This run uses the IHP SG13G2 PDK with a modified .lib file. The gates' delay, capacitance and power values were changed, so the results differ from those of the original IHP SG13G2. The other PDK files (.lef, .gds, wire RC) are unchanged.

[src/rtl/dram_arb_pkg.sv]
// Shared types and constants for the instruction-cache to DDR3 read bridge.
package dram_arb_pkg;

  localparam int LINE_AW = 23;
  localparam int DDR_AW  = 28;
  localparam int DATA_W  = 128;
  localparam int XID_W   = 2;
  localparam int MAX_OUT = 4;
  localparam int CNT_W   = $clog2(MAX_OUT) + 1;

  localparam logic [2:0] DDR_CMD_RD = 3'b001;
  localparam logic [2:0] DDR_CMD_WR = 3'b000;

  typedef logic [XID_W-1:0]   xid_t;
  typedef logic [DATA_W-1:0]  line_t;
  typedef logic [LINE_AW-1:0] line_addr_t;
  typedef logic [DDR_AW-1:0]  ddr_addr_t;
  typedef logic [CNT_W-1:0]   out_cnt_t;

  // A line address covers bits [26:4]; the byte offset within the line is always zero.
  function automatic ddr_addr_t line_to_ddr(input line_addr_t line_addr);
    return {1'b0, line_addr, 4'b0000};
  endfunction

endpackage

[src/rtl/ic_dram_arb_if.sv]
// Instruction-cache line-fill port: request (ic -> memory) and response (memory -> ic).
interface ic_dram_arb_if;
  import dram_arb_pkg::*;

  line_addr_t ic_mem_addr;
  xid_t       ic_mem_xid;
  logic       ic_mem_re;
  logic       mem_ic_ready;
  logic       mem_ic_valid;
  xid_t       mem_xxx_xid;
  line_t      mem_xxx_data;

  modport master (
    output ic_mem_addr, ic_mem_xid, ic_mem_re,
    input  mem_ic_ready, mem_ic_valid, mem_xxx_xid, mem_xxx_data
  );

  modport slave (
    input  ic_mem_addr, ic_mem_xid, ic_mem_re,
    output mem_ic_ready, mem_ic_valid, mem_xxx_xid, mem_xxx_data
  );

endinterface

[src/rtl/ic_dram_xid_fifo.sv]
// Small synchronous FIFO holding the xids of outstanding DDR reads in issue order.
module ic_dram_xid_fifo #(
  parameter int DEPTH = 4,
  parameter int WIDTH = 2,
  localparam int PTR_W = $clog2(DEPTH),
  localparam int CW    = PTR_W + 1
) (
  input  logic             clk,
  input  logic             rst,
  input  logic             push,
  input  logic [WIDTH-1:0] push_data,
  input  logic             pop,
  output logic [WIDTH-1:0] head,
  output logic             full,
  output logic             empty,
  output logic [CW-1:0]    count
);

  logic [WIDTH-1:0] mem [DEPTH];
  logic [PTR_W-1:0] wr_ptr;
  logic [PTR_W-1:0] rd_ptr;
  logic             push_ok;
  logic             pop_ok;

  assign full    = (count == CW'(DEPTH));
  assign empty   = (count == '0);
  assign push_ok = push & ~full;
  assign pop_ok  = pop & ~empty;
  assign head    = mem[rd_ptr];

  // DEPTH is a power of two, so the pointers wrap on their own.
  always_ff @(posedge clk or posedge rst) begin
    if (rst) begin
      wr_ptr <= '0;
      rd_ptr <= '0;
      count  <= '0;
    end else begin
      if (push_ok) wr_ptr <= wr_ptr + 1'b1;
      if (pop_ok)  rd_ptr <= rd_ptr + 1'b1;
      case ({push_ok, pop_ok})
        2'b10:   count <= count + 1'b1;
        2'b01:   count <= count - 1'b1;
        default: count <= count;
      endcase
    end
  end

  always_ff @(posedge clk) begin
    if (push_ok) mem[wr_ptr] <= push_data;
  end

  a_count_range: assert property (@(posedge clk) disable iff (rst) count <= CW'(DEPTH));
  a_flags_exclusive: assert property (@(posedge clk) disable iff (rst) !(full && empty));

endmodule

[src/rtl/ic_dram_arb.sv]
// Bridges the i-cache line-fill port to the DDR3 user interface (reads only).
// Define DRAM_ARB_ERR_EN to add the sticky arb_err protocol-error output.
module ic_dram_arb
  import dram_arb_pkg::*;
(
  input  logic             clk,
  input  logic             rst,
  ic_dram_arb_if.slave     ic,
  input  logic             ddr_calib_done,
  output logic [2:0]       ddr_cmd,
  output logic             ddr_cmd_en,
  output ddr_addr_t        ddr_addr,
  input  logic             ddr_cmd_ready,
  output line_t            ddr_wr_data,
  output logic [15:0]      ddr_wr_data_mask,
  output logic             ddr_wr_data_en,
  input  line_t            ddr_rd_data,
  input  logic             ddr_rd_data_valid
`ifdef DRAM_ARB_ERR_EN
  ,
  output logic             arb_err
`endif
);

  logic     accept;
  logic     push;
  logic     pop;
  logic     fifo_full;
  logic     fifo_empty;
  out_cnt_t fifo_count;
  xid_t     fifo_head;
  logic     rsp_valid;
  xid_t     rsp_xid;
  line_t    rsp_data;

  ic_dram_xid_fifo #(
    .DEPTH (MAX_OUT),
    .WIDTH (XID_W)
  ) u_xid_fifo (
    .clk       (clk),
    .rst       (rst),
    .push      (push),
    .push_data (ic.ic_mem_xid),
    .pop       (pop),
    .head      (fifo_head),
    .full      (fifo_full),
    .empty     (fifo_empty),
    .count     (fifo_count)
  );

  // The command path is purely combinational so a request issues in the cycle it is accepted.
  assign accept     = ddr_calib_done & ddr_cmd_ready & (fifo_count < out_cnt_t'(MAX_OUT));
  assign push       = ic.ic_mem_re & accept;
  assign pop        = ddr_rd_data_valid & ~fifo_empty;

  assign ic.mem_ic_ready = accept;
  assign ddr_cmd_en      = push;
  assign ddr_cmd         = DDR_CMD_RD;
  assign ddr_addr        = line_to_ddr(ic.ic_mem_addr);

  assign ddr_wr_data      = '0;
  assign ddr_wr_data_mask = '0;
  assign ddr_wr_data_en   = 1'b0;

  // A beat with no outstanding xid has no owner and is dropped here.
  always_ff @(posedge clk or posedge rst) begin
    if (rst) begin
      rsp_valid <= 1'b0;
      rsp_xid   <= '0;
      rsp_data  <= '0;
    end else begin
      rsp_valid <= pop;
      if (pop) begin
        rsp_xid  <= fifo_head;
        rsp_data <= ddr_rd_data;
      end
    end
  end

  assign ic.mem_ic_valid = rsp_valid;
  assign ic.mem_xxx_xid  = rsp_xid;
  assign ic.mem_xxx_data = rsp_data;

`ifdef DRAM_ARB_ERR_EN
  logic err_q;

  always_ff @(posedge clk or posedge rst) begin
    if (rst) begin
      err_q <= 1'b0;
    end else if ((ddr_rd_data_valid & fifo_empty) | (ic.ic_mem_re & fifo_full)) begin
      err_q <= 1'b1;
    end
  end

  assign arb_err = err_q;
`endif

  a_no_issue_when_full: assert property (@(posedge clk) disable iff (rst)
    (fifo_full |-> !ddr_cmd_en));
  a_read_only: assert property (@(posedge clk) disable iff (rst) ddr_cmd != DDR_CMD_WR);

endmodule

[src/flat_wrapper.sv]
// flat-port wrapper written by rule: the top's interface ports become plain ports
module ic_dram_arb_flat import dram_arb_pkg::*;
  (clk, rst, ddr_calib_done, ddr_cmd, ddr_cmd_en, ddr_addr, ddr_cmd_ready, ddr_wr_data, ddr_wr_data_mask, ddr_wr_data_en, ddr_rd_data, ddr_rd_data_valid, ic_ic_mem_addr, ic_ic_mem_xid, ic_ic_mem_re, ic_mem_ic_ready, ic_mem_ic_valid, ic_mem_xxx_xid, ic_mem_xxx_data);
  ic_dram_arb_if ic_i ();
  input  logic clk;
  input  logic rst;
  input  logic ddr_calib_done;
  output logic [2:0] ddr_cmd;
  output logic ddr_cmd_en;
  output ddr_addr_t ddr_addr;
  input  logic ddr_cmd_ready;
  output line_t ddr_wr_data;
  output logic [15:0] ddr_wr_data_mask;
  output logic ddr_wr_data_en;
  input  line_t ddr_rd_data;
  input  logic ddr_rd_data_valid;
  input wire logic [$bits(ic_i.ic_mem_addr)-1:0] ic_ic_mem_addr;
  input wire logic [$bits(ic_i.ic_mem_xid)-1:0] ic_ic_mem_xid;
  input wire logic [$bits(ic_i.ic_mem_re)-1:0] ic_ic_mem_re;
  output wire logic [$bits(ic_i.mem_ic_ready)-1:0] ic_mem_ic_ready;
  output wire logic [$bits(ic_i.mem_ic_valid)-1:0] ic_mem_ic_valid;
  output wire logic [$bits(ic_i.mem_xxx_xid)-1:0] ic_mem_xxx_xid;
  output wire logic [$bits(ic_i.mem_xxx_data)-1:0] ic_mem_xxx_data;
  assign ic_i.ic_mem_addr = ic_ic_mem_addr;
  assign ic_i.ic_mem_xid = ic_ic_mem_xid;
  assign ic_i.ic_mem_re = ic_ic_mem_re;
  assign ic_mem_ic_ready = ic_i.mem_ic_ready;
  assign ic_mem_ic_valid = ic_i.mem_ic_valid;
  assign ic_mem_xxx_xid = ic_i.mem_xxx_xid;
  assign ic_mem_xxx_data = ic_i.mem_xxx_data;
  ic_dram_arb u_core (.clk(clk), .rst(rst), .ic(ic_i), .ddr_calib_done(ddr_calib_done), .ddr_cmd(ddr_cmd), .ddr_cmd_en(ddr_cmd_en), .ddr_addr(ddr_addr), .ddr_cmd_ready(ddr_cmd_ready), .ddr_wr_data(ddr_wr_data), .ddr_wr_data_mask(ddr_wr_data_mask), .ddr_wr_data_en(ddr_wr_data_en), .ddr_rd_data(ddr_rd_data), .ddr_rd_data_valid(ddr_rd_data_valid));
endmodule
[config.mk]
export PLATFORM = ihp-sg13g2
export DESIGN_NAME = ic_dram_arb_flat
export DESIGN_NICKNAME = d
export VERILOG_FILES = /design/src/rtl/dram_arb_pkg.sv /design/src/rtl/ic_dram_arb_if.sv /design/src/rtl/ic_dram_xid_fifo.sv /design/src/rtl/ic_dram_arb.sv /design/src/flat_wrapper.sv
export SDC_FILE = /design/constraint.sdc
export NUM_CORES = 1
export LEC_CHECK = 0
export ABC_AREA = 1
export ABC_CLOCK_PERIOD_IN_PS = 4100
export BUFFER_PORTS_ARGS = -buffer_cell sg13g2_buf_2
export CAP_MARGIN = 10
export CORE_MARGIN = 24
export CORE_UTILIZATION = 35
export DETAILED_ROUTE_END_ITERATION = 10
export LIB_FILES = /design/modified/sg13g2_stdcell_typ_1p20V_25C.lib
export PLACE_DENSITY = 0.71
export REMOVE_ABC_BUFFERS = 1
export SYNTH_ARGS = -nofsm -noshare
export SYNTH_HDL_FRONTEND = slang
export SYNTH_SLANG_ARGS = --single-unit
[constraint.sdc]
create_clock -name clk -period 4.1 [get_ports clk]
set_input_delay 0.41 -clock clk [delete_from_list [all_inputs] [get_ports clk]]
set_output_delay 0.41 -clock clk [all_outputs]
set_load 0.02 [all_outputs]
[ihp-sg13g2_excerpts/config.mk]
# Excerpt of ihp-sg13g2/config.mk
# The design's config.mk overrides what is set with ?=.
export DONT_USE_CELLS += \
sg13g2_lgcp_1 \
sg13g2_sighold \
sg13g2_slgcp_1 \
sg13g2_dfrbp_2
export IO_PLACER_V ?= Metal2
export IO_PLACER_H ?= Metal3
export CORE_MARGIN ?= 17.5
export PLACE_DENSITY ?= 0.65
export MIN_ROUTING_LAYER    ?= Metal2
export MAX_ROUTING_LAYER    ?= Metal5
[ihp-sg13g2_excerpts/tech.lef]
# Excerpt of ihp-sg13g2/lef/sg13g2_tech.lef
LAYER Metal2
  TYPE ROUTING ;
  DIRECTION VERTICAL ;
  PITCH 0.48 ;
  WIDTH 0.20 ;
END Metal2
LAYER Metal3
  TYPE ROUTING ;
  DIRECTION HORIZONTAL ;
  PITCH 0.42 ;
  WIDTH 0.20 ;
END Metal3
LAYER Metal4
  TYPE ROUTING ;
  DIRECTION VERTICAL ;
  PITCH 0.48 ;
  WIDTH 0.20 ;
END Metal4
LAYER Metal5
  TYPE ROUTING ;
  DIRECTION HORIZONTAL ;
  PITCH 0.42 ;
  WIDTH 0.20 ;
END Metal5
# Excerpt of ihp-sg13g2/lef/sg13g2_stdcell.lef
SITE CoreSite
  CLASS CORE ;
  SIZE 0.48 BY 3.78 ;
END CoreSite
[ihp-sg13g2_excerpts/setRC.tcl]
# Excerpt of ihp-sg13g2/setRC.tcl
# kohm/um and pF/um, for estimates until the routed wires are extracted.
set_layer_rc -layer Metal2 -resistance 2.53519E-03 -capacitance 1.69121E-04
set_layer_rc -layer Metal3 -resistance 1.54329E-03 -capacitance 1.82832E-04
set_layer_rc -layer Metal4 -resistance 6.31424E-04 -capacitance 1.66454E-04
set_layer_rc -layer Metal5 -resistance 6.84051E-04 -capacitance 8.57431E-05
set_wire_rc -signal -resistance 2.07259E-03 -capacitance 1.73072E-04
set_wire_rc -clock -resistance 2.48603E-03 -capacitance 1.44812E-04
[ihp-sg13g2_excerpts/modified/cells.lib]
/* modified .lib: these are not the original PDK's values */
/* Excerpt of the modified library that the flow read. Cells: for some kinds of gate, the type with
   the most total area after synthesis of run 1. Some cells of the worst setup path after synthesis
   of run 1 are included. Some of that path's arcs have their delay table, with only the index
   points near the path's slews and loads. Further tables are examples, with their first few index
   points only. Other cells, attributes and tables are omitted. */
/* /design/modified/sg13g2_stdcell_typ_1p20V_25C.lib (modified) */
library (sg13g2_stdcell_typ_1p20V_25C) {
  delay_model : table_lookup;
  capacitive_load_unit (1,pf);
  leakage_power_unit : "1pW";
  time_unit : "1ns";
  voltage_unit : "1V";
  nom_voltage : 1.2;
  power_lut_template (POWER_7x7ds1) {
    variable_1 : input_transition_time;
    variable_2 : total_output_net_capacitance;
  }
  lu_table_template (TIMING_DELAY_7x7ds1) {
    variable_1 : input_net_transition;
    variable_2 : total_output_net_capacitance;
  }
  power_lut_template (passive_POWER_7x1ds1) {
    variable_1 : input_transition_time;
  }
  cell (sg13g2_a21oi_1) {
    area : 9.072;
    cell_leakage_power : 66.3967;
    pin (Y) {
      direction : "output";
      function : "!((A1*A2)+B1)";
      timing () {
        related_pin : "A1";
        timing_sense : negative_unate;
        timing_type : combinational;
        cell_rise (TIMING_DELAY_7x7ds1) {
          index_1 ("0.0186, 0.0966, 0.174");
          index_2 ("0.001, 0.0234, 0.039");
          values ( \
            "0.0455029, 0.173342, 0.260674", \
            "0.0704684, 0.204827, 0.29257", \
            "0.0841345, 0.231298, 0.320158" \
          );
        }
      }
    }
    pin (A1) {
      direction : "input";
      capacitance : 0.00250155;
      rise_capacitance : 0.00247831;
      fall_capacitance : 0.00252479;
    }
    pin (A2) {
      direction : "input";
      capacitance : 0.00253108;
      rise_capacitance : 0.00256953;
      fall_capacitance : 0.00249262;
    }
    pin (B1) {
      direction : "input";
      capacitance : 0.00238898;
      rise_capacitance : 0.0024475;
      fall_capacitance : 0.00233047;
    }
  }
  cell (sg13g2_buf_1) {
    area : 7.2576;
    cell_leakage_power : 73.9124;
    pin (X) {
      direction : "output";
      function : "A";
      internal_power () {
        related_pin : "A";
        rise_power (POWER_7x7ds1) {
          index_1 ("0.0186, 0.0966");
          index_2 ("0.001, 0.0234, 0.039");
          values ( \
            "0.00400009, 0.00428709, 0.00427972", \
            "0.00381013, 0.00404538, 0.00409914" \
          );
        }
      }
    }
    pin (A) {
      direction : "input";
      capacitance : 0.00187861;
      rise_capacitance : 0.00190297;
      fall_capacitance : 0.00185426;
    }
  }
  cell (sg13g2_buf_8) {
    area : 23.5872;
    pin (X) {
      direction : "output";
      function : "A";
      timing () {
        related_pin : "A";
        timing_sense : positive_unate;
        timing_type : combinational;
        cell_rise (TIMING_DELAY_7x7ds1) {
          index_1 ("0.0966, 0.174");
          index_2 ("0.001, 0.1872");
          values ( \
            "0.0777532, 0.139187", \
            "0.0981691, 0.161232" \
          );
        }
      }
    }
    pin (A) {
      direction : "input";
      capacitance : 0.0071096;
      rise_capacitance : 0.00722835;
      fall_capacitance : 0.00699086;
    }
  }
  cell (sg13g2_dfrbpq_1) {
    area : 48.9888;
    cell_leakage_power : 474.78;
    pin (Q) {
      direction : "output";
      function : "IQ";
      timing () {
        related_pin : "CLK";
        timing_sense : non_unate;
        timing_type : rising_edge;
        cell_rise (TIMING_DELAY_7x7ds1) {
          index_1 ("0.0186, 0.0966, 0.174");
          index_2 ("0.001, 0.0234");
          values ( \
            "0.186011, 0.263652", \
            "0.230721, 0.309045", \
            "0.261267, 0.339448" \
          );
        }
      }
    }
    pin (CLK) {
      direction : "input";
      capacitance : 0.00293586;
      rise_capacitance : 0.00314751;
      fall_capacitance : 0.00268893;
      internal_power () {
        rise_power (passive_POWER_7x1ds1) {
          index_1 ("0.0186, 0.0966, 0.174");
          values ( \
            "0.0119305, 0.0115133, 0.0115419" \
          );
        }
      }
    }
    pin (D) {
      direction : "input";
      capacitance : 0.0015048;
      rise_capacitance : 0.0014941;
      fall_capacitance : 0.0015155;
    }
    pin (RESET_B) {
      direction : "input";
      capacitance : 0.00539186;
      rise_capacitance : 0.00540239;
      fall_capacitance : 0.00538308;
    }
    ff (IQ,IQN) {
      clear : "RESET_B'";
      clocked_on : "CLK";
      next_state : "D";
    }
  }
  cell (sg13g2_inv_1) {
    area : 5.4432;
    cell_leakage_power : 40.322;
    pin (Y) {
      direction : "output";
      function : "!(A)";
      timing () {
        related_pin : "A";
        timing_sense : negative_unate;
        timing_type : combinational;
        cell_rise (TIMING_DELAY_7x7ds1) {
          index_1 ("0.0186, 0.0966, 0.174");
          index_2 ("0.001, 0.0234, 0.039");
          values ( \
            "0.0271454, 0.112064, 0.169141", \
            "0.0525801, 0.16814, 0.227491", \
            "0.0652863, 0.21256, 0.278833" \
          );
        }
      }
    }
    pin (A) {
      direction : "input";
      capacitance : 0.00312552;
      rise_capacitance : 0.00318193;
      fall_capacitance : 0.00306912;
    }
  }
  cell (sg13g2_mux2_1) {
    area : 18.144;
    cell_leakage_power : 167.511;
    pin (X) {
      direction : "output";
      function : "(!S*A0)+(S*A1)";
      timing () {
        related_pin : "A0";
        timing_sense : positive_unate;
        timing_type : combinational;
        cell_rise (TIMING_DELAY_7x7ds1) {
          index_1 ("0.0186, 0.0966, 0.174");
          index_2 ("0.001, 0.0234");
          values ( \
            "0.0645429, 0.122237", \
            "0.0935559, 0.151521", \
            "0.113299, 0.171994" \
          );
        }
      }
      internal_power () {
        related_pin : "S";
        rise_power (POWER_7x7ds1) {
          index_1 ("0.0186, 0.0966");
          index_2 ("0.001, 0.0234, 0.039");
          values ( \
            "0.00925831, 0.00964652, 0.00967457", \
            "0.00916514, 0.00953366, 0.00959323" \
          );
        }
      }
    }
    pin (A0) {
      direction : "input";
      capacitance : 0.00264152;
      rise_capacitance : 0.00268186;
      fall_capacitance : 0.00260118;
    }
    pin (A1) {
      direction : "input";
      capacitance : 0.00274038;
      rise_capacitance : 0.00278056;
      fall_capacitance : 0.0027002;
    }
    pin (S) {
      direction : "input";
      capacitance : 0.00479779;
      rise_capacitance : 0.00484176;
      fall_capacitance : 0.00475383;
    }
  }
  cell (sg13g2_nand2_1) {
    area : 7.2576;
    cell_leakage_power : 40.6228;
    pin (Y) {
      direction : "output";
      function : "!(A*B)";
    }
    pin (A) {
      direction : "input";
      capacitance : 0.00305909;
      rise_capacitance : 0.0031033;
      fall_capacitance : 0.00301487;
    }
    pin (B) {
      direction : "input";
      capacitance : 0.00315681;
      rise_capacitance : 0.00328179;
      fall_capacitance : 0.00303181;
    }
  }
  cell (sg13g2_nand2_2) {
    area : 10.8864;
    pin (Y) {
      direction : "output";
      function : "!(A*B)";
      timing () {
        related_pin : "B";
        timing_sense : negative_unate;
        timing_type : combinational;
        cell_fall (TIMING_DELAY_7x7ds1) {
          index_1 ("0.0186, 0.0966");
          index_2 ("0.001, 0.0468, 0.078");
          values ( \
            "0.0352168, 0.139844, 0.209661", \
            "0.0602233, 0.178661, 0.249229" \
          );
        }
      }
    }
    pin (A) {
      direction : "input";
      capacitance : 0.00592712;
      rise_capacitance : 0.00602527;
      fall_capacitance : 0.00582897;
    }
    pin (B) {
      direction : "input";
      capacitance : 0.00605592;
      rise_capacitance : 0.00630945;
      fall_capacitance : 0.00580239;
    }
  }
  cell (sg13g2_nor2_1) {
    area : 7.2576;
    cell_leakage_power : 84.582;
    pin (Y) {
      direction : "output";
      function : "!(A+B)";
    }
    pin (A) {
      direction : "input";
      capacitance : 0.00304068;
      rise_capacitance : 0.00301218;
      fall_capacitance : 0.00306918;
    }
    pin (B) {
      direction : "input";
      capacitance : 0.00291906;
      rise_capacitance : 0.00299277;
      fall_capacitance : 0.00284534;
    }
  }
  cell (sg13g2_nor3_2) {
    area : 16.3296;
    pin (Y) {
      direction : "output";
      function : "!(A+B+C)";
      timing () {
        related_pin : "C";
        timing_sense : negative_unate;
        timing_type : combinational;
        cell_rise (TIMING_DELAY_7x7ds1) {
          index_1 ("0.0186, 0.0966");
          index_2 ("0.001, 0.0468, 0.078");
          values ( \
            "0.0550945, 0.301696, 0.465003", \
            "0.0827376, 0.336578, 0.500739" \
          );
        }
      }
    }
    pin (A) {
      direction : "input";
      capacitance : 0.00575969;
      rise_capacitance : 0.00569391;
      fall_capacitance : 0.00582547;
    }
    pin (B) {
      direction : "input";
      capacitance : 0.0057518;
      rise_capacitance : 0.00575015;
      fall_capacitance : 0.00575344;
    }
    pin (C) {
      direction : "input";
      capacitance : 0.00557185;
      rise_capacitance : 0.00574315;
      fall_capacitance : 0.00540054;
    }
  }
  cell (sg13g2_o21ai_1) {
    area : 9.072;
    cell_leakage_power : 75.984;
    pin (Y) {
      direction : "output";
      function : "!((A1+A2)*B1)";
      timing () {
        related_pin : "A1";
        timing_sense : negative_unate;
        timing_type : combinational;
        cell_rise (TIMING_DELAY_7x7ds1) {
          index_1 ("0.0186, 0.0966");
          index_2 ("0.001, 0.0234");
          values ( \
            "0.0494627, 0.165484", \
            "0.0705577, 0.189464" \
          );
        }
      }
    }
    pin (A1) {
      direction : "input";
      capacitance : 0.00269724;
      rise_capacitance : 0.00277134;
      fall_capacitance : 0.00262314;
    }
    pin (A2) {
      direction : "input";
      capacitance : 0.00267248;
      rise_capacitance : 0.00282203;
      fall_capacitance : 0.00252293;
    }
    pin (B1) {
      direction : "input";
      capacitance : 0.0025677;
      rise_capacitance : 0.0026397;
      fall_capacitance : 0.00249571;
    }
  }
  cell (sg13g2_tiehi) {
    area : 7.2576;
    cell_leakage_power : 51.6788;
    pin (L_HI) {
      direction : "output";
      function : "1";
    }
  }
  cell (sg13g2_xnor2_1) {
    area : 14.5152;
    cell_leakage_power : 122.703;
    pin (Y) {
      direction : "output";
      function : "!(A^B)";
      timing () {
        related_pin : "A";
        timing_sense : non_unate;
        timing_type : combinational;
        cell_rise (TIMING_DELAY_7x7ds1) {
          index_1 ("0.0186, 0.0966, 0.174");
          index_2 ("0.001, 0.0234");
          values ( \
            "0.041885, 0.14354", \
            "0.0630921, 0.168309", \
            "0.0762663, 0.189703" \
          );
        }
      }
    }
    pin (A) {
      direction : "input";
      capacitance : 0.00455365;
      rise_capacitance : 0.00458053;
      fall_capacitance : 0.00452677;
    }
    pin (B) {
      direction : "input";
      capacitance : 0.00412153;
      rise_capacitance : 0.00413878;
      fall_capacitance : 0.00410428;
    }
  }
}
(results with the modified .lib)
# Use of the excerpt's cells after synthesis of run 1

Cells by type:

| cell type                    | count | area of all instances (um^2) |
|---|---|---|
| dfrbpq_1                     | 146   | 7152.4 |
| mux2_1                       | 128   | 2322.4 |
| buf_1                        | 176   | 1277.3 |
| buf_8                        | 15    | 353.8 |
| o21ai_1                      | 24    | 217.7 |
| xnor2_1                      | 6     | 87.1 |
| inv_1                        | 15    | 81.6 |
| a21oi_1                      | 8     | 72.6 |
| nand2_1                      | 8     | 58.1 |
| nand2_2                      | 4     | 43.5 |
| nor2_1                       | 4     | 29.0 |
| nor3_2                       | 1     | 16.3 |
| tiehi                        | 1     | 7.3 |
| types not in the excerpt (6) | 12    | 117.9 |
| all cells                    | 548   | 11837.1 |

# Slew, load and delay along the worst setup path after synthesis of run 1

No wires, ideal clock.

Kind: in2out
Arrival at the input port: 0.4100 ns

Arc by arc:

| cell type | arc    | edge in and out | input transition (ns) | load capacitance (pF) | cell delay (ns) | arrival at the output (ns) |
|---|---|---|---|---|---|---|
| nand2_2   | B to Y | rise to fall    | 0.0000                | 0.0082                | 0.0453          | 0.4553 |
| nor3_2    | C to Y | fall to rise    | 0.0359                | 0.0132                | 0.1276          | 0.5829 |
| buf_8     | A to X | rise to rise    | 0.1426                | 0.0522                | 0.1071          | 0.6900 |

Arrival: 0.6900 ns
Required time: 3.6900 ns
Path slack: 3.0000 ns

(results with the modified .lib)
==> results of run 1 <==
==> logic make-up after synthesis <==
logic type / share of synthesized area, %
other cells: 0.123
compound gates: 2.45
simple gates: 1.72
buf+inv: 14.9
mux: 19.6
flops: 60.4
xor+xnor: 0.736
==> worst min-delay path by stage <==
stage | slack [ps] | endpoint | cells after the start
finish | 300 | u_core.u_xid_fifo.mem[0][1] | 2
detailed placement | 300 | u_core.u_xid_fifo.mem[0][1] | 2
floorplan | 280 | u_core.u_xid_fifo.mem[2][0] | 2
global placement | 290 | u_core.u_xid_fifo.mem[0][0] | 2
global route | 270 | u_core.ic.mem_xxx_data[4] | 2
CTS | 280 | u_core.ic.mem_xxx_data[107] | 2
==> cells in the final DEF (no fill, tap or decap) <==
cell and instances:
buf_2 270, tielo 152, dfrbpq_1 146, mux2_1 128, buf_1 44, buf_8 33
inv_1 29, o21ai_1 24, buf_16 16, tiehi 9, a21oi_1 8, nand2_1 8
xnor2_1 6, nand3_1 5, nand2_2 4, nor2_1 4, nor2_2 1, inv_2 1
nor3_2 1
==> critical path: stages, from the launching register on <==
cell and delay (ps):
dfrbpq_1 250, inv_1 80, a21oi_1 280, buf_1 200, buf_1 180, buf_1 160, buf_1 190, mux2_1 170
==> sequential cells by signal, indices dropped and copies added, names as in the netlist <==
signal,count
u_core.u_xid_fifo.wr_ptr,2
u_core.ic.mem_xxx_xid,2
u_core.u_xid_fifo.mem,8
u_core.ic.mem_ic_valid,1
u_core.u_xid_fifo.rd_ptr,2
u_core.u_xid_fifo.count,3
u_core.ic.mem_xxx_data,128
==> power by group through the flow <==
stage          clock (mW)  sequential (mW)  combinational, mW
3_5_place_dp            0             3.09               1.37
5_1_grt              1.39             3.12               1.47
4_1_cts              1.32             3.08               1.37
2_1_floorplan           0             3.36              0.996
3_3_place_gp            0             3.09               1.35
6_report             1.29             3.08               1.37
==> area by class of cell <==
| type | instances | area [sq um] | share of cell area, % |
|---|---|---|---|
| Clock buffer | 49 | 1500 | 9.60 |
| Clock inverter | 14 | 76.2 | 0.487 |
| Inverter | 16 | 88.9 | 0.568 |
| Multi-Input combinational cell | 189 | 2900 | 18.5 |
| Sequential cell | 146 | 7150 | 45.7 |
| Tie cell | 161 | 1170 | 7.46 |
| Timing Repair Buffer | 314 | 2770 | 17.7 |
==> per-stage QoR <==
stage / instances / instance area [sq um] / total power, mW / setup WS, ps / setup TNS [ps]
detailed placement: 826 / 14100 / 4.46 / 2190 / 0
floorplan: 512 / 11300 / 4.36 / -942 / -91220
CTS: 889 / 15700 / 5.77 / 2360 / 0
global route: 889 / 15700 / 5.98 / 2230 / 0
finish: 889 / 15700 / 5.74 / 2450 / 0
global placement: 826 / 14100 / 4.44 / 2270 / 0
==> routing by layer <==
metal	global-route usage, %	vias up	wire length [um]
Metal2	15.8	2111	14900
Metal1	-	2268	-
Metal5	0.134	-	161
Metal4	0.290	10	349
Metal3	14.0	46	16200
==> results.md, run 1 <==
- The clock edge transition at the registers on the reported setup and hold paths is 20 ps.
- The checks that failed: max-fanout violations.
- The final route contains 4,435 vias.
- Clock tree synthesis found a total of 146 sinks.
- For this run, the share of the core covered by cells in the final layout is 47.0%.
- Setup repair after global routing left no endpoint under its margin.
- The first routing iteration left 217 violations.
- Dividing the detail-routed wire length by the instance count gives 35.6 um.
- Fill cells in the final layout number 1,839.
- The most common cell in the synthesized netlist is buf_1.
- The type of origin of the critical path is a flop.
- The number of nets in the finished design is 1,036.
- The worst pin sits at a relative slew slack of 87.1%.
- Before antenna repair, the detailed router went through 4 iterations.
- Hold repair after CTS inserted 0 buffers.
- The combined global-route utilization of all metal layers is 7.51%.
- The initial antenna violation count is 0.
- The number of max-fanout violations in the final report is 1.
- The number of inserted diodes is 0.
- After global routing the overflow that remains totals 0.
- Gates resized during post-CTS repair numbered 0.
- The signal arrival time at the worst endpoint is 1780 ps.
- The number of tap cells inserted is 0.
- The number of top-level design ports is 468.
- The number of levels the H-tree was split into is 5.
- Across the VDD grid, the largest voltage drop is 3930 uV.
- The reported max-cap violation count is 0.
- The leakage power figure is 1070 nW.
- The number of standard-cell rows in the floorplan is 48.
- The area growth from synthesis to layout is 32.3%.
- In the synthesized netlist the dominant register cell turns out to be dfrbpq_1.
- The count of warnings emitted by yosys is 1.
- The clock tree from TritonCTS is done.
- The clock network power share is 22.5%.
- The critical path endpoint is u_core.ic.mem_xxx_data[3].
- The post-layout minimum cycle time is 1650 ps.
- The critical-path maximum fanout is 8.
- The final antenna-violating net count is 0.
- The number of buffers added for setup after CTS is 0.
- The type of the worst setup path is flop to flop.
- In this run the register-to-register setup slack is 2450 ps.
- The wire length of the first global-routing pass is 43.7 mm.
- At the pin with the least slew margin, the transition time is 323 ps.
- Final hold analysis gives a worst-case slack of 305 ps.
- The die is 232 um tall.
- The initial utilization of the core area, before any placement, comes to 35.5%.
- The ratio of total power to cell area is 366 mW/mm^2.
- In this run the biggest area consumer among cell types represents 60.4% of the synthesized area.
- The internal power of the cells totals 4.29 mW.
- Counting every instance in the synthesized netlist gives 548.
- Entering global routing, the biggest net connects 17 pins.
- In this run the power spent charging and discharging nets is 1.45 mW.
- The worst min-delay path startpoint is u_core.u_xid_fifo.mem[0][1].
- The number of I/O port buffers is 268.
- TritonCTS created 49 clock buffers.
- The placed wire-length estimate is 26.6 mm.
- The congestion estimate from routability-driven global placement came to 0.676.
- The number of slew-limit violations in the final report is 0.
- The via count of the first global-routing pass is 5,227.
- The die area is 0.0538 sq mm.
- Cells with a size suffix above 1 make up 36.7% of the layout.
- Summed over all layers, the routed wires come to 31.6 mm.
- The launch point of the critical path is u_core.u_xid_fifo.count[2].
- The portion of the clock cycle consumed by the worst path in the final layout is 40.3%.
- The synthesized area is 0.0118 sq mm.
- The share of total power in combinational logic is 23.9%.
- The die is 232 um wide.
- In the routed layout, each cell is associated on average with a via count of 4.99.
- The number of flip-flops and latches in the synthesized netlist is 146.
- The maximum operating frequency is 606 MHz.
- The worst path required time is 4230 ps.
- In this run switching power makes up 25.3% of total power.
- The insertion delay to the later sink of the worst-skew pair is 270 ps.
- The commonest cells after synthesis are 176 x buf_1, 146 x dfrbpq_1, 128 x mux2_1, 24 x o21ai_1.
- The tree is rooted in a buf_8.
- After synthesis, the netlist uses 19 different library cells.
- The clock tree buffer depth is 3.
- The number of cells on the worst reg-to-reg path is 7.
- The endpoint of the worst-slack reg-to-reg timing path is u_core.ic.mem_xxx_data[3].
- The flow ran to the end, but the final reports show violations.
- The area of the core region is 0.0334 sq mm.
- The average size of a mapped cell is 21.6 sq um.
- The part of the Yosys area used for sequential elements is 60.4%.
- The clock arrives with 3.66 ps of skew.
- The number of hold violations in the final report is 0.
- In this run the critical register-to-register path is launched from u_core.u_xid_fifo.count[2].
- In this run the worst hold path is classified as flop to flop.
- The cell type contributing the most total cell area after synthesis is dfrbpq_1.
- Setup violations remaining at the end of the flow were counted as 0.
- For this run, design rule violations remaining after detail routing come to 0.
- The endpoint kind of the worst setup timing path is a flop.
- By area the synthesized netlist is led by dfrbpq_1 60%, mux2_1 20%, buf_1 11%.
- Sequential cells burn 53.6% of the power.
(Power assumes the default switching activity.)
==> inputs of run 2 (changes only) <==
--- a/config.mk
+++ b/config.mk
@@ -6,14 +6,14 @@
 export NUM_CORES = 1
 export LEC_CHECK = 0
 export ABC_AREA = 1
-export ABC_CLOCK_PERIOD_IN_PS = 4100
+export ABC_CLOCK_PERIOD_IN_PS = 1580
 export BUFFER_PORTS_ARGS = -buffer_cell sg13g2_buf_2
 export CAP_MARGIN = 10
 export CORE_MARGIN = 24
 export CORE_UTILIZATION = 35
 export DETAILED_ROUTE_END_ITERATION = 10
 export LIB_FILES = /design/modified/sg13g2_stdcell_typ_1p20V_25C.lib
-export PLACE_DENSITY = 0.71
+export PLACE_DENSITY = 0.68
 export REMOVE_ABC_BUFFERS = 1
 export SYNTH_ARGS = -nofsm -noshare
 export SYNTH_HDL_FRONTEND = slang
==> constraint.sdc (replaced) <==
create_clock -name clk -period 1.58 [get_ports clk]
set_input_delay 0.158 -clock clk [delete_from_list [all_inputs] [get_ports clk]]
set_output_delay 0.158 -clock clk [all_outputs]
set_load 0.02 [all_outputs]
(results with the modified .lib)
==> run 2 against run 1 <==
Against the previous run: the flow still finishes with violations (max-fanout violations); register-to-register slack worse by 2100 ps; highest routed layer unchanged; via count rose by 0.36%; clock power rose to 2.6 times the previous value; non-clock buffer count rose by 6; hold slack worse by 250 ps; core utilization is 0.17 points higher; critical endpoint is now u_core.ic.mem_xxx_data[98]; clock-buffer cell count stayed put; global-route usage increased by 0.14 points; cell count rose by 0.67%; die area stayed put.
==> results.md, run 2 (synthesized netlist as in run 1, its figures left out) <==
- The total CTS buffers is 49 (unchanged).
- The final antenna-violating net count came to 0 (unchanged).
- The launch point of the critical path is u_core.u_xid_fifo.count[2] (unchanged).
- Result of the run: complete, but fails checks (unchanged).
- The type of origin of the critical path is a flop (unchanged).
- The reported max-cap violation count is 0 (unchanged).
- The die span in y came to 232 um (unchanged).
- The final clock skew is 10.7 ps (was 3.66 ps).
- The root cell of the clock tree is buf_8 (unchanged).
- The number of slew-limit violations in the final report is 0 (unchanged).
- The critical path's slowest cell is dfrbpq_1 (was a21oi_1).
- The endpoint kind of the worst setup timing path is a flop (unchanged).
- The clock edge transition at the registers on the reported setup and hold paths is 20 ps (about the same).
- The number of standard-cell rows in the floorplan is 48 (unchanged).
- The number of hold buffers added after CTS is 0 (unchanged).
- The signal arrival time at the worst endpoint is 1330 ps (was 1780 ps).
- The number of hold violations in the final report is 0 (unchanged).
- The critical path endpoint is u_core.ic.mem_xxx_data[98] (was u_core.ic.mem_xxx_data[3]).
- The layout overhead on the synthesized area came to 32.8% (was 32.3%).
- The number of nets in the finished design is 1,042 (was 1,036).
- The clock tree from TritonCTS was done (unchanged).
- The initial standard-cell utilization of the core is 35.5% (unchanged).
- The endpoint of the worst-slack reg-to-reg timing path is u_core.ic.mem_xxx_data[98] (was u_core.ic.mem_xxx_data[3]).
- The number of inserted diodes is 0 (unchanged).
- The worst path required time came to 1710 ps (was 4230 ps).
- The die area came to 0.0538 sq mm (unchanged).
- The total iterations of the first detailed-routing run is 4 (unchanged).
- The number of top-level design ports is 468 (unchanged).
- The number of tap cells inserted is 0 (unchanged).
- The non-filler instance count after layout was 895 (was 889).
- The detail-routed net length per standard cell is 36.0 um (was 35.6 um).
- The type of the tightest min-delay check was primary input to flop (was flop to flop).
- The via count of the first global-routing pass came to 5,214 (was 5,227).
- The setup slack of the most critical reg-to-reg path is 380 ps (was 2450 ps).
- The number of failing setup endpoints in the final timing report is 0 (unchanged).
- The number of I/O port buffers is 268 (unchanged).
- The most common cell after layout, fill and taps aside is buf_2 (unchanged).
- The wire length of the first global-routing pass is 44.4 mm (was 43.7 mm).
- The total number of vias is 4,451 (was 4,435).
- The largest voltage drop on the vdd net was 7970 uV (was 3930 uV).
- The combined global-route utilization of all metal layers was 7.65% (was 7.51%).
- Commonest cells after routing, fill and taps aside: 277 x buf_2, 152 x tielo, 146 x dfrbpq_1 (was 270 x buf_2, 152 x tielo, 146 x dfrbpq_1).
- The number of cell instances on the worst register-to-register path was 6 (was 7).
- The reg-to-reg startpoint is u_core.u_xid_fifo.count[2] (unchanged).
- The sum of negative setup slack is 0 ps (unchanged).
- The number of max-fanout violations in the final report came to 1 (unchanged).
- The final global-route overflow total is 0 (unchanged).
- The insertion delay to the later sink of the worst-skew pair was 280 ps (was 270 ps).
- The weighted congestion at the end of routability-driven global placement is 0.664 (was 0.676).
- Ordered list of cells on the worst path: inv_1 > a21oi_1 > buf_1 > buf_1 > buf_1 > mux2_1 (was inv_1 > a21oi_1 > buf_1 > buf_1 > buf_1 > buf_1 > mux2_1).
- The final total power is 14.9 mW (was 5.74 mW).
- The ratio of total power to cell area is 949 mW/mm^2 (was 366 mW/mm^2).
- The post-layout minimum cycle time came to 1200 ps (was 1650 ps).
- The leakage power figure was 1070 nW (about the same).
- The critical-path maximum fanout is 8 (unchanged).
- The number of vias per cell is 4.97 (was 4.99).
- The horizontal extent of the die is 232 um (unchanged).
- The slew at the pin with the worst max-slew slack is 272 ps (was 323 ps).
- The portion of the clock cycle consumed by the worst path in the final layout came to 76.1% (was 40.3%).
- The clock tree buffer depth was 3 (unchanged).
- The share of post-route cells with drive strength above 1 came to 37.2% (was 36.7%).
- The final wirelength is 32.2 mm (was 31.6 mm).
- The most frequent cell on the critical path is buf_1 (unchanged).
- The maximum number of pins on one net before global-route repair is 17 (unchanged).
- The initial antenna violation count is 0 (unchanged).
- The number of gates given a new drive strength after cts came to 0 (unchanged).
- The number of buffers added for setup after CTS came to 0 (unchanged).
- Failing checks: max-fanout violations (unchanged).
- The number of levels the H-tree was split into was 5 (unchanged).
- The final core utilization is 47.1% (was 47.0%).
- The area of the core region came to 0.0334 sq mm (unchanged).
- The stage delay of the slowest cell on the critical path is 240 ps (was 280 ps).
- The post-route DRC violation count is 0 (unchanged).
- The normalized max-slew margin was 89.1% (was 87.1%).
- Setup repair after global routing missed its margin: false (unchanged).
- The placed wire-length estimate was 27.0 mm (was 26.6 mm).
- The count of routing violations after the opening detailed-route iteration is 168 (was 217).
- The maximum operating frequency is 832 MHz (was 606 MHz).
- The type of the worst setup path was flop to flop (unchanged).
- The number of placed instances with taps included is 832 (was 826).
- The flip-flop count of the largest register, all copies and words added was 128 (unchanged).
- The total clock sinks is 146 (unchanged).
[run 2: worst min-delay path by stage]
stage | from | end | slack, ps | depth (start not counted)
3_3_place_gp | u_core.u_xid_fifo.mem[3][1] | u_core.u_xid_fifo.mem[3][1] | 300 | 2
2_1_floorplan | u_core.u_xid_fifo.mem[2][0] | u_core.u_xid_fifo.mem[2][0] | 280 | 2
3_5_place_dp | u_core.u_xid_fifo.mem[3][1] | u_core.u_xid_fifo.mem[3][1] | 300 | 2
5_1_grt | ddr_rd_data[91] | u_core.ic.mem_xxx_data[91] | 7 | 2
6_report | ddr_rd_data[62] | u_core.ic.mem_xxx_data[62] | 50 | 2
4_1_cts | ddr_rd_data[25] | u_core.ic.mem_xxx_data[25] | 30 | 2
[run 2: final cells by class]
cell class / instances / area [sq um]
fillers: 1849 / 17600
flip-flops and latches: 146 / 7150
multi-input cells: 189 / 2900
repair buffers: 320 / 2830
clock buffers: 49 / 1500
tie cells: 161 / 1170
inverters: 16 / 88.9
clock inverters: 14 / 76.2
[run 2: metrics by stage]
| stage | instance area [sq um] | hold slack (ps) | worst slack [ps] |
|---|---|---|---|
| after floorplan | 11300 | 280 | -3340 |
| after global placement | 14100 | 297 | 378 |
| after detailed placement | 14100 | 298 | 351 |
| after CTS | 15700 | 31.3 | 340 |
| after global routing | 15700 | 6.76 | 242 |
| final | 15700 | 50.4 | 377 |
[run 2: critical path: cells and delay by family, from the launching register on]
family,cells,cell delay [ps]
AOI/OAI and AO/OA,1,120
buffers and inverters,4,520
DFF,1,240
muxes,1,170
[run 2: where the power goes]
group / internal, mW / switching (mW)
Combinational: 1.53 / 2.05
Sequential: 7.50 / 0.469
Clock: 2.11 / 1.25
[run 2: layer usage]
metal | routed length (um) | track usage (%) | up-vias
Metal5 | 251 | 0.217 | -
Metal4 | 484 | 0.347 | 16
Metal3 | 15600 | 13.4 | 36
Metal2 | 15900 | 17.0 | 2111
Metal1 | - | - | 2288
